<file path="src/rtl/mem_access_arbiter_pkg.sv">
// ---------------------------------------------------------------------------
// mem_arb_pkg
// Shared types and default widths for the memory access arbiter slice.
//   arb_state_t : IDLE -> ADDR -> DATA -> DONE transaction sequence
//   ADDR_W      : default address width
//   DATA_W      : default data bus width (must be >= ADDR_W)
// ---------------------------------------------------------------------------
package mem_arb_pkg;

  localparam int ADDR_W = 16;
  localparam int DATA_W = 16;

  typedef enum logic [1:0] {
    ARB_IDLE,
    ARB_ADDR,
    ARB_DATA,
    ARB_DONE
  } arb_state_t;

endpackage

</file>
<file path="src/rtl/mem_access_arbiter_if.sv">
// ---------------------------------------------------------------------------
// mem_access_arbiter_if
// Bundles the two requester handshakes and the MemoryController/data-bus
// signals of the memory access arbiter.
//   req0/we0/addr0/wdata0/ack0 : requester 0 (CPU) transaction port
//   req1/we1/addr1/wdata1/ack1 : requester 1 (loader/DMA) transaction port
//   rdata                      : read data, valid with ack
//   programming_mode           : front panel owns memory, blocks new grants
//   bus_in/bus_out/bus_oe      : resolved bus value, drive value, drive enable
//   set_mar/read_m/write_m     : MemoryController strobes
//   busy/grant_id              : status
// Modports: slave = the arbiter, master = requesters plus memory side.
// ---------------------------------------------------------------------------
interface mem_access_arbiter_if #(
  parameter int ADDR_W = mem_arb_pkg::ADDR_W,
  parameter int DATA_W = mem_arb_pkg::DATA_W
);

  logic              req0;
  logic              we0;
  logic [ADDR_W-1:0] addr0;
  logic [DATA_W-1:0] wdata0;
  logic              ack0;

  logic              req1;
  logic              we1;
  logic [ADDR_W-1:0] addr1;
  logic [DATA_W-1:0] wdata1;
  logic              ack1;

  logic [DATA_W-1:0] rdata;
  logic              programming_mode;

  logic [DATA_W-1:0] bus_in;
  logic [DATA_W-1:0] bus_out;
  logic              bus_oe;

  logic              set_mar;
  logic              read_m;
  logic              write_m;
  logic              busy;
  logic              grant_id;

  modport slave (
    input  req0, we0, addr0, wdata0,
    input  req1, we1, addr1, wdata1,
    input  programming_mode, bus_in,
    output ack0, ack1, rdata,
    output bus_out, bus_oe,
    output set_mar, read_m, write_m,
    output busy, grant_id
  );

  modport master (
    output req0, we0, addr0, wdata0,
    output req1, we1, addr1, wdata1,
    output programming_mode, bus_in,
    input  ack0, ack1, rdata,
    input  bus_out, bus_oe,
    input  set_mar, read_m, write_m,
    input  busy, grant_id
  );

endinterface

</file>
<file path="src/rtl/mem_access_arbiter_select.sv">
// ---------------------------------------------------------------------------
// mem_arb_select
// Purely combinational two-input arbiter.
//   rrLast_i : requester granted most recently (round-robin build only)
//   req_i    : {req1, req0}
//   winner_o : index of the winning requester
//   valid_o  : at least one request is present
// Build option MEM_ARB_FIXED_PRIO_EN: when defined, requester 1 always wins
// a tie and no round-robin history is needed; when undefined, a tie goes to
// the requester that was not granted last.
// ---------------------------------------------------------------------------
module mem_arb_select (
`ifndef MEM_ARB_FIXED_PRIO_EN
  input  logic       rrLast_i,
`endif
  input  logic [1:0] req_i,
  output logic       winner_o,
  output logic       valid_o
);

  // Pick a winner among the active requests; ties resolved by build option.
  always_comb begin
    valid_o  = |req_i;
    winner_o = 1'b0;
    unique case (req_i)
      2'b01:   winner_o = 1'b0;
      2'b10:   winner_o = 1'b1;
`ifdef MEM_ARB_FIXED_PRIO_EN
      2'b11:   winner_o = 1'b1;
`else
      2'b11:   winner_o = ~rrLast_i;
`endif
      default: winner_o = 1'b0;
    endcase
  end

endmodule

</file>
<file path="src/rtl/mem_access_arbiter.sv">
// ---------------------------------------------------------------------------
// mem_access_arbiter
// Shares the single MemoryController port between requester 0 (CPU) and
// requester 1 (loader/DMA), turning each req/ack transaction into the
// set_mar -> read_m/write_m strobe sequence and owning the data-bus enable.
//   clk   : system clock, rising edge
//   reset : synchronous active-high reset
//   bus   : mem_access_arbiter_if.slave (requester ports, strobes, bus)
// Build option MEM_ARB_FIXED_PRIO_EN: requester 1 always wins contention and
// the round-robin history register is not built. Default: round-robin.
// ---------------------------------------------------------------------------
module mem_access_arbiter #(
  parameter int ADDR_W = mem_arb_pkg::ADDR_W,
  parameter int DATA_W = mem_arb_pkg::DATA_W
) (
  input  logic                  clk,
  input  logic                  reset,
  mem_access_arbiter_if.slave   bus
);

  import mem_arb_pkg::*;

  arb_state_t        state_q, state_d;
  logic              weLat_q;
  logic [ADDR_W-1:0] addrLat_q;
  logic [DATA_W-1:0] wdataLat_q;
  logic [DATA_W-1:0] rdata_q;
  logic              grantId_q;
  logic              winner;
  logic              winValid;
  logic              grantNow;
  logic [DATA_W-1:0] addrExt;

  logic              setMar;
  logic              readM;
  logic              writeM;
  logic              busOe;
  logic [DATA_W-1:0] busOut;
  logic              ack0;
  logic              ack1;

`ifndef MEM_ARB_FIXED_PRIO_EN
  logic              rrLast_q;
`endif

  mem_arb_select u_select (
`ifndef MEM_ARB_FIXED_PRIO_EN
    .rrLast_i (rrLast_q),
`endif
    .req_i    ({bus.req1, bus.req0}),
    .winner_o (winner),
    .valid_o  (winValid)
  );

  // A grant only happens from IDLE, and never while the front panel owns memory.
  assign grantNow = (state_q == ARB_IDLE) && winValid && !bus.programming_mode;

  // State register: one state per cycle through the transaction.
  always_ff @(posedge clk) begin
    if (reset) begin
      state_q <= ARB_IDLE;
    end else begin
      state_q <= state_d;
    end
  end

  // Next-state logic: IDLE waits for a grant, the rest advance unconditionally.
  always_comb begin
    state_d = state_q;
    unique case (state_q)
      ARB_IDLE: if (grantNow) state_d = ARB_ADDR;
      ARB_ADDR: state_d = ARB_DATA;
      ARB_DATA: state_d = ARB_DONE;
      ARB_DONE: state_d = ARB_IDLE;
      default:  state_d = ARB_IDLE;
    endcase
  end

  // Transaction capture: the winner's request is frozen at grant so later
  // changes on the requester side cannot disturb the access in flight.
  // Read data is sampled from the bus on the edge leaving DATA.
  always_ff @(posedge clk) begin
    if (reset) begin
      weLat_q    <= 1'b0;
      addrLat_q  <= '0;
      wdataLat_q <= '0;
      rdata_q    <= '0;
      grantId_q  <= 1'b0;
`ifndef MEM_ARB_FIXED_PRIO_EN
      rrLast_q   <= 1'b1;
`endif
    end else begin
      if (grantNow) begin
        weLat_q    <= winner ? bus.we1    : bus.we0;
        addrLat_q  <= winner ? bus.addr1  : bus.addr0;
        wdataLat_q <= winner ? bus.wdata1 : bus.wdata0;
        grantId_q  <= winner;
`ifndef MEM_ARB_FIXED_PRIO_EN
        rrLast_q   <= winner;
`endif
      end
      if ((state_q == ARB_DATA) && !weLat_q) begin
        rdata_q <= bus.bus_in;
      end
    end
  end

  // Zero-extend the latched address onto the wider data bus.
  always_comb begin
    addrExt                = '0;
    addrExt[ADDR_W-1:0]    = addrLat_q;
  end

  // Output decode: strobes and bus drive follow the state alone, so at most
  // one strobe is active and DONE always leaves the bus undriven.
  always_comb begin
    setMar = 1'b0;
    readM  = 1'b0;
    writeM = 1'b0;
    busOe  = 1'b0;
    busOut = '0;
    ack0   = 1'b0;
    ack1   = 1'b0;
    unique case (state_q)
      ARB_ADDR: begin
        setMar = 1'b1;
        busOe  = 1'b1;
        busOut = addrExt;
      end
      ARB_DATA: begin
        if (weLat_q) begin
          writeM = 1'b1;
          busOe  = 1'b1;
          busOut = wdataLat_q;
        end else begin
          readM  = 1'b1;
        end
      end
      ARB_DONE: begin
        ack0 = !grantId_q;
        ack1 = grantId_q;
      end
      default: begin
        setMar = 1'b0;
      end
    endcase
  end

  assign bus.set_mar  = setMar;
  assign bus.read_m   = readM;
  assign bus.write_m  = writeM;
  assign bus.bus_oe   = busOe;
  assign bus.bus_out  = busOut;
  assign bus.ack0     = ack0;
  assign bus.ack1     = ack1;
  assign bus.rdata    = rdata_q;
  assign bus.grant_id = grantId_q;
  assign bus.busy     = (state_q != ARB_IDLE);

endmodule

</file>
<file path="src/flat_wrapper.sv">
// flat-port wrapper written by rule: the top's interface ports become plain ports
module mem_access_arbiter_flat import mem_arb_pkg::*;
#(
  parameter int ADDR_W = mem_arb_pkg::ADDR_W,
  parameter int DATA_W = mem_arb_pkg::DATA_W
)
  (clk, reset, bus_req0, bus_we0, bus_addr0, bus_wdata0, bus_req1, bus_we1, bus_addr1, bus_wdata1, bus_programming_mode, bus_bus_in, bus_ack0, bus_ack1, bus_rdata, bus_bus_out, bus_bus_oe, bus_set_mar, bus_read_m, bus_write_m, bus_busy, bus_grant_id);
  mem_access_arbiter_if #(.ADDR_W(ADDR_W), .DATA_W(DATA_W)) bus_i ();
  input  logic clk;
  input  logic reset;
  input wire logic [$bits(bus_i.req0)-1:0] bus_req0;
  input wire logic [$bits(bus_i.we0)-1:0] bus_we0;
  input wire logic [$bits(bus_i.addr0)-1:0] bus_addr0;
  input wire logic [$bits(bus_i.wdata0)-1:0] bus_wdata0;
  input wire logic [$bits(bus_i.req1)-1:0] bus_req1;
  input wire logic [$bits(bus_i.we1)-1:0] bus_we1;
  input wire logic [$bits(bus_i.addr1)-1:0] bus_addr1;
  input wire logic [$bits(bus_i.wdata1)-1:0] bus_wdata1;
  input wire logic [$bits(bus_i.programming_mode)-1:0] bus_programming_mode;
  input wire logic [$bits(bus_i.bus_in)-1:0] bus_bus_in;
  output wire logic [$bits(bus_i.ack0)-1:0] bus_ack0;
  output wire logic [$bits(bus_i.ack1)-1:0] bus_ack1;
  output wire logic [$bits(bus_i.rdata)-1:0] bus_rdata;
  output wire logic [$bits(bus_i.bus_out)-1:0] bus_bus_out;
  output wire logic [$bits(bus_i.bus_oe)-1:0] bus_bus_oe;
  output wire logic [$bits(bus_i.set_mar)-1:0] bus_set_mar;
  output wire logic [$bits(bus_i.read_m)-1:0] bus_read_m;
  output wire logic [$bits(bus_i.write_m)-1:0] bus_write_m;
  output wire logic [$bits(bus_i.busy)-1:0] bus_busy;
  output wire logic [$bits(bus_i.grant_id)-1:0] bus_grant_id;
  assign bus_i.req0 = bus_req0;
  assign bus_i.we0 = bus_we0;
  assign bus_i.addr0 = bus_addr0;
  assign bus_i.wdata0 = bus_wdata0;
  assign bus_i.req1 = bus_req1;
  assign bus_i.we1 = bus_we1;
  assign bus_i.addr1 = bus_addr1;
  assign bus_i.wdata1 = bus_wdata1;
  assign bus_i.programming_mode = bus_programming_mode;
  assign bus_i.bus_in = bus_bus_in;
  assign bus_ack0 = bus_i.ack0;
  assign bus_ack1 = bus_i.ack1;
  assign bus_rdata = bus_i.rdata;
  assign bus_bus_out = bus_i.bus_out;
  assign bus_bus_oe = bus_i.bus_oe;
  assign bus_set_mar = bus_i.set_mar;
  assign bus_read_m = bus_i.read_m;
  assign bus_write_m = bus_i.write_m;
  assign bus_busy = bus_i.busy;
  assign bus_grant_id = bus_i.grant_id;
  mem_access_arbiter #(.ADDR_W(ADDR_W), .DATA_W(DATA_W)) u_core (.clk(clk), .reset(reset), .bus(bus_i));
endmodule
</file>
<file path="config.mk">
export PLATFORM = asap7
export DESIGN_NAME = mem_access_arbiter_flat
export DESIGN_NICKNAME = d
export VERILOG_FILES = /design/src/rtl/mem_access_arbiter_pkg.sv /design/src/rtl/mem_access_arbiter_if.sv /design/src/rtl/mem_access_arbiter_select.sv /design/src/rtl/mem_access_arbiter.sv /design/src/flat_wrapper.sv
export SDC_FILE = /design/constraint.sdc
export NUM_CORES = 1
export LEC_CHECK = 0
export CAP_MARGIN = 25
export CORE_MARGIN = 0.5
export CORE_UTILIZATION = 39
export CORNER = WC
export CTS_BUF_LIST = BUFx4_ASAP7_75t_R BUFx8_ASAP7_75t_R BUFx16f_ASAP7_75t_R
export CTS_CLUSTER_SIZE = 14
export DETAILED_ROUTE_END_ITERATION = 10
export DONT_BUFFER_PORTS = 1
export HOLD_SLACK_MARGIN = 12.0
export PLACE_DENSITY = 0.64
export SLEW_MARGIN = 20
export SYNTH_ARGS = -nofsm -noshare
export SYNTH_HDL_FRONTEND = slang
export SYNTH_SLANG_ARGS = --single-unit
export TNS_END_PERCENT = 1
</file>
<file path="constraint.sdc">
# times in ps, capacitances in fF
create_clock -name clk -period 350 [get_ports clk]
set_clock_uncertainty 5 [all_clocks]
set_input_delay 52.5 -clock clk [delete_from_list [all_inputs] [get_ports clk]]
set_output_delay 52.5 -clock clk [all_outputs]
set_load 0.5 [all_outputs]
</file>
## Word level (Yosys, flattened, before mapping)

Cells that the tools add are included.

| operators by class | value |
|---|---|
| shifts and indexed selects | 0 |
| magnitude comparators | 0 |
| reductions and logical operators | 9 |
| multiply operators | 0 |
| div/mod/pow operators | 0 |
| add/subtract/negate cells | 0 |
| bitwise operators | 1 |
| mux-type cells | 16 |
| eq/ne operators | 6 |

Operators with widths:

| cell | number |
|---|---|
| 16-bit 2-to-1 mux | 3 |
| 16-bit one-hot mux with 2 select lines | 1 |
| 2-bit == test (second input constant) | 4 |
| 1-bit 2-to-1 mux | 8 |
| 2-bit one-hot mux with 4 select lines | 1 |
| 1-bit one-hot mux with 2 select lines | 2 |
| 1-bit logical AND | 3 |
| 1-bit logical NOT | 3 |
| 2-bit by 1-bit == test with 1-bit output (second input constant) | 1 |
| 2-bit logical NOT | 1 |
| 2-bit 2-to-1 mux | 1 |
| 2-bit by 1-bit != test with 1-bit output (second input constant) | 1 |
| 2-bit nonzero test | 1 |
| 2-bit OR reduction | 1 |
| 1-bit NOT | 1 |

| storage, ports and cells | value |
|---|---|
| memories | 0 |
| bits in latches | 0 |
| memory bits (writable) | 0 |
| flip-flop bits (word level) | 53 |
| output and inout port bits | 40 |
| input port bits | 87 |
| bits in read-only memories | 0 |

## Depth between registers and ports, before layout

Gate-level depths: netlist (run 1).

| depth | value |
|---|---|
| depth after elaboration | 5 |
| mapped depth | 8 |

## Cells and area by module

Synthesis (run 1) repeated with hierarchy kept, for this count alone.

| second synthesis, totals | value |
|---|---|
| cells, all modules | 369 |
| area total of the unflattened synthesis | 50.359 µm² |

By module, submodules not included:

| module | times used | cells an instance | area each (µm²) | seq. area each (µm²) |
|---|---|---|---|---|
| mem_access_arbiter | 1 | 366 | 50.097 | 15.455 |
| mem_arb_select | 1 | 3 | 0.262 | 0.000 |

## Least setup slack after synthesis (run 1)

Ideal clock, no wire load.

| timing | value |
|---|---|
| kind | register to register |
| start | reg u_core.state_q[0] |
| end | reg u_core.rdata_q[0], in the netlist u_core.bus.rdata[0] |
| setup time | 27.3 ps |
| arrival | 353.0 ps |
| path slack | -35.3 ps |
| data required time | 317.7 ps |
| cell stages (with the launch flop) | 7 |
| path through | DFFHQNx1 INVx2 OR3x2 INVx1 BUFx3 OA211x2 BUFx3 |

| on the way | value |
|---|---|
| longest elaborated chain between the ends | 2 |

Ends and longest elaborated chain:

| what | line | RTL |
|---|---|---|
| start, declared | mem_access_arbiter.sv:23 | `arb_state_t state_q, state_d;` |
| start signal, assigned | mem_access_arbiter.sv:63 | `state_q <= state_d;` |
| 2-bit == test | mem_access_arbiter.sv:102 | `if ((state_q == ARB_DATA) && !weLat_q) begin` |
| 1-bit logical AND | mem_access_arbiter.sv:102 |  |
| end signal, assigned | mem_access_arbiter.sv:103 | `rdata_q <= bus.bus_in;` |
| end, declared | mem_access_arbiter.sv:27 | `logic [DATA_W-1:0] rdata_q;` |

Every way passes these cells.
A chain may end at the register's enable or synchronous reset.

## Final worst setup path (run 1)

| timing | value |
|---|---|
| start | reg u_core.state_q[0] |
| end | out bus_bus_out[7] |

| on the way | value |
|---|---|
| longest elaborated chain between the ends | 2 |
| elaborated cells on any way between the ends | 3 |

Ends and longest elaborated chain:

| what | line | RTL |
|---|---|---|
| 2-bit == test / 2-bit by 1-bit == test with 1-bit output (equally long branches) | mem_access_arbiter.sv:124 | `unique case (state_q)` |
| 16-bit one-hot mux with 2 select lines * | mem_access_arbiter.sv:124 |  |
| end, declared | flat_wrapper.sv:24 | `output wire logic [$bits(bus_i.bus_out)-1:0] bus_bus_out;` |

Every way passes the cells marked *; elsewhere a longest branch is shown, timed or not.

==> out/metrics.yaml, run 1 <==
synth_top_cell_area_share: 0.352
p_clk_frac: 0.249
final_common_cell: "BUFx2"
worst_pin_slew_ps: 74.1
period_share: 1.17
powerDensity_nw_per_um2: 7460
startpoint_type: "flop"
cp_max_fo: 18
ant_nets: 0
vias: 2980
fin_tns_setup_ps: -1534
p_leak_nw: 595
core_sq_um: 111
cpMaxStageDelayCell: "DFFHQNx1"
die-area_sq_um: 135
synth.distinct_cells: 22
antenna_cells: 0
ys.warnings.count: 1
syn_nets: 440
fmax_mhz: 2430
grt_overflow: 0
rsz0062_at_grt: "true"
area_growth_pct: 9.39
maxCapViolCount: 0
cp_common_cell: "BUFx6f"
clkTransAtPathRegs_ps: 46
ir_drop_mv: 2.62
cts_tree: "built"
insertion_delay_ps: 85
route.detailed.drc: 0
switching_share: 0.271
sequentialPowerShare: 0.489
cp_data_required_time_ps: 293
root_buffer: "BUFx4"
syn-cell-area_sq_um: 43.9
clockBufferDepth: 2
fin_crit_ps: 411
drive_above_1_share: 0.558
gp_congestion: 0.537
fill_cells: 522
h-tree-depth: 2
synth_ff_type: "DFFHQNx1"
comb_power_share: 0.263
start_util: 0.396
cp_top_family: "flip-flops"
crit_path_end_kind: "output port"
wire_per_inst_um: 1.87
crit_chain: "INVx2, BUFx6f, OR3x1, BUFx6f, OAI22x1"
worstSetupPathType: "reg2out"
wl_m2_um: 328
numCtsBuffers: 5
hold_violations: 0
port_buffers: 0
wl_m3_um: 404
rows: 39
nets: 471
p_sw_w: 0.0000973
clkSinkCount: 53
io-pin-count: 127
die_h_um: 11.6
final_util: 0.434
final_cell_mix: "BUFx2 (85), DFFHQNx1 (53), OA211x2 (50), NAND2x1 (35), AND2x2 (35)"
synthCells: 353
die_width_um: 11.6
status: "finished with violations"
worst_slack_ps: -61.2
cp_num_buf_inv: 3
violations: "negative setup slack"
syn_avg_cell_area_sq_um: 0.124
cpPeakStageDelay_ps: 93
dp_hpwl_um: 582
yosys.area.top_type: "DFFHQNx1"
ys_async_sr_fraction: 0
ys_seq_area_frac: 0.352
hold_class: "in2reg"
grt_pass1_wl_mm: 1.35
synthTopCellsByArea: "DFFHQNx1 (35%), OA211x2 (13%), AND2x2 (7.0%)"
p_int_w: 0.000261
vias_per_cell: 6.44
dr.pass1.iters: 4
drt_iter0_markers: 52
grt_max_degree: 36
first_global_vias: 2952
setup_viol: 53
arrival_ps: 354
grt_use_total: 0.0778
wl_m4_um: 95
slew_violations: 0
p_total_w: 0.000359
drt_wl_total_um: 866
ys_ff_latch: 53
relSlewSlack: 0.769
-- cell families after synthesis --
logic type	count (synthesis)	share of synthesized area
compound gates	104	0.265
buf+inv	101	0.192
flops	53	0.352
simple gates	95	0.191
-- power by group through the flow --
stage	logic [W]	clock network (W)	registers, W
2_1_floorplan	0.0000969	0	0.000181
3_3_place_gp	0.0000793	0	0.000182
3_5_place_dp	0.0000799	0	0.000182
4_1_cts	0.0000927	0.0000910	0.000175
5_1_grt	0.0000995	0.0000951	0.000176
6_report	0.0000942	0.0000892	0.000175
-- sequential cells by signal, summed over array words and instances, names as in the netlist --
signal,flops
u_core.bus.rdata,16
u_core.addrExt,16
u_core.weLat_q,1
u_core.bus.grant_id,1
u_core.state_q,2
u_core.wdataLat_q,16
u_core.rrLast_q,1
-- layer usage --
metal,part of all wire,track usage,vias up
M1,-,-,1196
M2,0.38,0.170,1501
M3,0.47,0.151,223
M4,0.11,0.0379,60
M5,0.042,0.0232,0
M6,0,0,0
M7,0,0,-
-- worst register-to-register path, stage by stage, from the launching register on --
cell	delay (ps)
DFFHQNx1	93
BUFx2	42
NAND2x2	14
OR3x1	60
BUFx10	55
AO21x1	52
OA211x2	48
-- synthesized netlist by cell type (2+ instances only) --
master,number
BUFx4f,2
OAI22x1,16
BUFx2,22
AO21x1,33
NAND2x1,35
DFFHQNx1,53
OR3x1,4
OR2x2,16
NOR2x1,2
AND2x2,35
BUFx6f,15
OA21x2,3
INVx1,26
BUFx3,34
OA211x2,50
-- final timing paths --
| check | endpoint | slack [ps] | cells past startpoint | start |
|---|---|---|---|---|
| max reg2reg | u_core.wdataLat_q[2]$_SDFFE_PP0P_ | -23 | 6 | u_core.state_q[0]$_SDFFE_PP0P_ |
| max | bus_bus_out[7] | -61 | 5 | u_core.state_q[0]$_SDFFE_PP0P_ |
| min reg2reg | u_core.bus.rdata[8]$_SDFFE_PP0P_ | 110 | 2 | u_core.bus.rdata[8]$_SDFFE_PP0P_ |
| min | u_core.bus.rdata[13]$_SDFFE_PP0P_ | 17 | 2 | bus_bus_in[13] |
-- cell type report --
type | instances | area, sq um | share of cell area
inverters | 27 | 1.25 | 0.0261
clock inverters | 1 | 0.0729 | 0.00152
well taps | 78 | 2.27 | 0.0473
clock buffers | 7 | 1.01 | 0.0209
flip-flops and latches | 53 | 15.5 | 0.322
repair buffers | 98 | 7.98 | 0.166
multi-input cells | 199 | 20.0 | 0.417
-- what timing repair did --
action | CTS | global route
endpoints found under the hold margin | 35 | 12
cloned | 0 | 0
endpoints found under the setup margin | 22 | 57
hold buffers | 68 | 12
pin swaps | 1 | 1
setup buffers | 2 | 0
resized for setup | 5 | 0
-- stage by stage --
step | instances | hold slack (ps) | worst slack (ps) | cell area (sq um)
3_5_place_dp | 373 | 43.4 | 7.82 | 40.9
4_1_cts | 451 | 12.8 | -62.5 | 47.2
2_1_floorplan | 353 | 41.3 | -17.2 | 44.1
5_1_grt | 463 | 13.3 | -75.2 | 48.1
6_report | 463 | 17.3 | -61.2 | 48.1
3_3_place_gp | 373 | 43.7 | 11.1 | 40.9
Note: power is estimated with default switching activity, not from simulation.
==> inputs of run 2 (changes only) <==
REMOVE_ABC_BUFFERS = 1   (was unset)
==> out/metrics.yaml, run 2 (synthesis results as in run 1) <==
clkSinkCount: 53  # unchanged
slew_violations: 0  # unchanged
io-pin-count: 127  # unchanged
core_sq_um: 111  # unchanged
crit_path_end_kind: "output port"
p_int_w: 0.000248  # -4.9%
die_width_um: 11.6  # unchanged
vias: 2918  # -2.1%
final_cell_mix: "BUFx2 (75), DFFHQNx1 (53), OA211x2 (50), NAND2x1 (35), AND2x2 (35)"
worst_pin_slew_ps: 110  # +35.5 ps
die-area_sq_um: 135  # unchanged
period_share: 1.14  # -0.0361
insertion_delay_ps: 84  # about the same
arrival_ps: 341  # -13 ps
p_leak_nw: 576  # -3.1%
fmax_mhz: 2510  # +3.2%
hold_class: "in2reg"
drt_wl_total_um: 831  # -4.0%
violations: "negative setup slack"
clkTransAtPathRegs_ps: 44  # -2 ps
final_common_cell: "BUFx2"
comb_power_share: 0.267  # +0.004
wire_per_inst_um: 1.83  # -1.9%
grt_use_total: 0.0750  # -0.00273
hold_violations: 0  # unchanged
gp_congestion: 0.528  # -1.6%
numCtsBuffers: 5  # unchanged
dr.pass1.iters: 4  # unchanged
grt_max_degree: 42  # +17%
place_area_sq_um: 40.8  # -0.14%
route.detailed.drc: 0  # unchanged
switching_share: 0.275  # +0.00328
startpoint_type: "flop"
port_buffers: 0  # unchanged
cts_tree: "built"
worst_slack_ps: -48.6  # +12.6 ps
nets: 461  # -2.1%
cp_data_required_time_ps: 293  # about the same
grt_overflow: 0  # unchanged
drive_above_1_share: 0.549  # -0.00911
first_global_vias: 2904  # -1.6%
grt_pass1_wl_mm: 1.32  # -2.4%
die_h_um: 11.6  # unchanged
h-tree-depth: 2  # unchanged
maxCapViolCount: 0  # unchanged
rows: 39  # unchanged
area_growth_pct: 6.80
drt_iter0_markers: 67  # +29%
fin_crit_ps: 399  # -12.6 ps
status: "finished with violations"
worstSetupPathType: "reg2out"
p_sw_w: 0.0000941  # -3.3%
ant_nets: 0  # unchanged
start_util: 0.396  # unchanged
fin_area_sq_um: 46.9  # -2.4%
ir_drop_mv: 2.89  # +10%
setup_viol: 54  # +1.9%
clockBufferDepth: 2  # unchanged
rsz0062_at_grt: "true"
dp_hpwl_um: 576  # -1.2%
antenna_cells: 0  # unchanged
relSlewSlack: 0.658  # -0.111
root_buffer: "BUFx4"
fin_tns_setup_ps: -1533  # +0.960 ps
vias_per_cell: 6.44  # about the same
p_clk_frac: 0.221  # -0.028
powerDensity_nw_per_um2: 7300  # -2.1%
cp_max_fo: 12  # -6
sequentialPowerShare: 0.512  # +0.023
run 2: cell types whose count changed in the layout (fill, tap and decap cells not counted), sizes merged:
cell and delta:
BUF -10
run 2: stage by stage:
step | utilization | instances | setup WS, ps | hold slack (ps) | power (W)
5_1_grt | 0.423 | 453 | -63.5 | 12.2 | 0.000355
3_5_place_dp | 0.368 | 375 | 1.47 | 42.4 | 0.000261
3_3_place_gp | 0.368 | 375 | 1.19 | 42.9 | 0.000260
6_report | 0.423 | 453 | -48.6 | 17.5 | 0.000343
4_1_cts | 0.423 | 453 | -53.1 | 15.1 | 0.000346
2_1_floorplan | - | 279 | -323 | 41.3 | 0.000255
run 2: area by class of cell:
cell class              count  area, sq um
fillers                   527         63.9
multi-input cells         199         20.0
flip-flops and latches     53         15.5
repair buffers             88         7.07
well taps                  78         2.27
inverters                  27         1.24
clock buffers               7        0.787
clock inverters             1       0.0729
run 2: worst paths after layout:
path | from | to | slack (ps) | depth (start not counted)
worst max-delay path | u_core.state_q[1]$_SDFFE_PP0P_ | bus_bus_out[2] | -49 | 4
worst min-delay path | bus_bus_in[9] | u_core.bus.rdata[9]$_SDFFE_PP0P_ | 18 | 2
worst max register to register | u_core.state_q[1]$_SDFFE_PP0P_ | u_core.wdataLat_q[4]$_SDFFE_PP0P_ | -30 | 6
worst min register to register | u_core.bus.rdata[11]$_SDFFE_PP0P_ | u_core.bus.rdata[11]$_SDFFE_PP0P_ | 111 | 2
run 2: worst max-delay path: stages, from the launching register on:
cell and delay (ps):
DFFHQNx1 92, BUFx3 39, OR3x1 51, BUFx6f 42, OAI22x1 27
run 2: what timing repair did:
action,in CTS,in global routing
setup buffers,2,0
gates resized for setup,7,0
setup endpoints to repair,46,57
hold buffers,68,0
hold endpoints to repair,35,0
run 2: layer usage:
metal	wire length (um)	GRT usage
M2	310	0.164
M3	376	0.147
M4	119	0.0426
M5	25	0.0150
M6	0	0
M7	0	0
run 2: power by group through the flow:
stage / registers [W] / logic [W] / clock network [W]
after global routing: 0.000176 / 0.0000969 / 0.0000818
after detailed placement: 0.000182 / 0.0000789 / 0
after floorplan: 0.000181 / 0.0000734 / 0
after CTS: 0.000176 / 0.0000918 / 0.0000783
final: 0.000176 / 0.0000915 / 0.0000757
after global placement: 0.000182 / 0.0000785 / 0
==> inputs of run 3 (changes only) <==
CTS_BUF_LIST = unset   (was BUFx4_ASAP7_75t_R BUFx8_ASAP7_75t_R BUFx16f_ASAP7_75t_R)
MAX_ROUTING_LAYER = M5   (was unset)
PLACE_DENSITY = 0.62   (was 0.64)
clock period = 430 ps   (was 350 ps; I/O delays follow)
==> out/metrics.yaml, run 3 (synthesis results as in run 1) <==
final_common_cell: "BUFx2"
period_share: 0.986
fmax_mhz: 2360
vias_per_cell: 6.44  # about the same
clockBufferDepth: 2  # unchanged
first_global_vias: 2852  # -1.8%
p_total_w: 0.000278  # -19%
fin_tns_setup_ps: 0  # +1533 ps
regArea_sq_um: 15.5  # unchanged
rows: 39  # unchanged
core_sq_um: 111  # unchanged
p_leak_nw: 575  # -0.19%
antenna_cells: 0  # unchanged
cp_max_fo: 18  # +6
powerDensity_nw_per_um2: 5960  # -18%
nets: 462  # +0.22%
wire_per_inst_um: 1.83  # -0.10%
final_util: 0.420  # -0.00289
worst_pin_slew_ps: 218  # +108 ps
root_buffer: "BUFx2"
setup_viol: 0  # -100%
hold_class: "in2reg"
startpoint_type: "flop"
drive_above_1_share: 0.548  # -0.00146
final_cell_mix: "BUFx2 (89), DFFHQNx1 (53), OA211x2 (50), NAND2x1 (35), AND2x2 (35)"
h-tree-depth: 2  # unchanged
slew_violations: 0  # unchanged
grt_use_total: 0.0967  # +0.0217
dp_slack_ps: 50.9  # +49.5 ps
gp_congestion: 0.564  # +6.7%
area_growth_pct: 6.07
cts_tree: "built"
fill_cells: 524  # -0.57%
dp_hpwl_um: 539  # -6.4%
die_width_um: 11.6  # unchanged
die-area_sq_um: 135  # unchanged
insertion_delay_ps: 87  # +3 ps
port_buffers: 0  # unchanged
vias: 2923  # +0.17%
dr.pass1.iters: 3  # -1
grt_overflow: 0  # unchanged
ant_nets: 0  # unchanged
status: "complete, no violations"
start_util: 0.396  # unchanged
hold_violations: 0  # unchanged
rsz0062_at_grt: "true"
io-pin-count: 127  # unchanged
relSlewSlack: 0.319  # -0.338
grt_max_degree: 52  # +24%
clkTransAtPathRegs_ps: 73  # +29 ps
cp_data_required_time_ps: 361  # +68 ps
route.detailed.drc: 0  # unchanged
crit_path_end_kind: "output port"
grt_pass1_wl_mm: 1.30  # -1.1%
worstSetupPathType: "reg2out"
fin_crit_ps: 424
ir_drop_mv: 2.04  # -29%
arrival_ps: 354  # +13 ps
drt_wl_total_um: 832  # +0.12%
numCtsBuffers: 5  # unchanged
multi_input_area_sq_um: 20.0  # unchanged
die_h_um: 11.6  # unchanged
worst_slack_ps: 6.20  # +54.8 ps
maxCapViolCount: 0  # unchanged
drt_iter0_markers: 42  # -37%
clkSinkCount: 53  # unchanged
[run 3: area by class of cell]
class,instances,share of cell area
multi-input cells,199,0.430
flip-flops and latches,53,0.332
repair buffers,89,0.146
well taps,78,0.0488
inverters,27,0.0263
clock buffers,8,0.0172
[run 3: per-layer routing]
metal,routed length (um),track usage
M7,0,-
M6,0,-
M5,31,0.0214
M4,104,0.0391
M3,372,0.137
M2,324,0.170
[run 3: worst paths after layout]
check	start	endpoint	slack [ps]	cells past startpoint
setup reg to reg	u_core.state_q[0]$_SDFFE_PP0P_	u_core.wdataLat_q[4]$_SDFFE_PP0P_	9	7
hold reg to reg	u_core.bus.rdata[14]$_SDFFE_PP0P_	u_core.bus.rdata[14]$_SDFFE_PP0P_	109	2
setup / recovery	u_core.state_q[1]$_SDFFE_PP0P_	bus_bus_out[5]	6	4
hold / removal	bus_bus_in[7]	u_core.bus.rdata[7]$_SDFFE_PP0P_	21	2
[run 3: critical path, cell delays in order, from the launching register on]
cell,delay (ps)
DFFHQNx1,97
BUFx3,41
OR3x1,47
BUFx10,47
OAI22x1,29
[run 3: repair_timing]
| action | 4_1_cts | 5_1_grt |
|---|---|---|
| resized for setup | 8 | 6 |
| setup endpoints to repair | 20 | 34 |
| hold endpoints to repair | 35 | 12 |
| setup buffers | 2 | 1 |
| hold buffers | 66 | 12 |
[run 3: where the power goes]
part | internal [W] | leakage [nW] | switching [W]
clock | 0.0000236 | 12.7 | 0.0000355
sequential | 0.000134 | 145 | 0.00000860
combinational | 0.0000418 | 418 | 0.0000335
total | 0.000200 | 575 | 0.0000776
[run 3: stage by stage]
step	instances	hold slack, ps	area [sq um]
2_1_floorplan	279	53.3	36.7
3_3_place_gp	365	54.7	39.6
3_5_place_dp	365	54.7	39.6
4_1_cts	441	12.0	45.5
5_1_grt	454	12.0	46.6
6_report	454	21.4	46.6
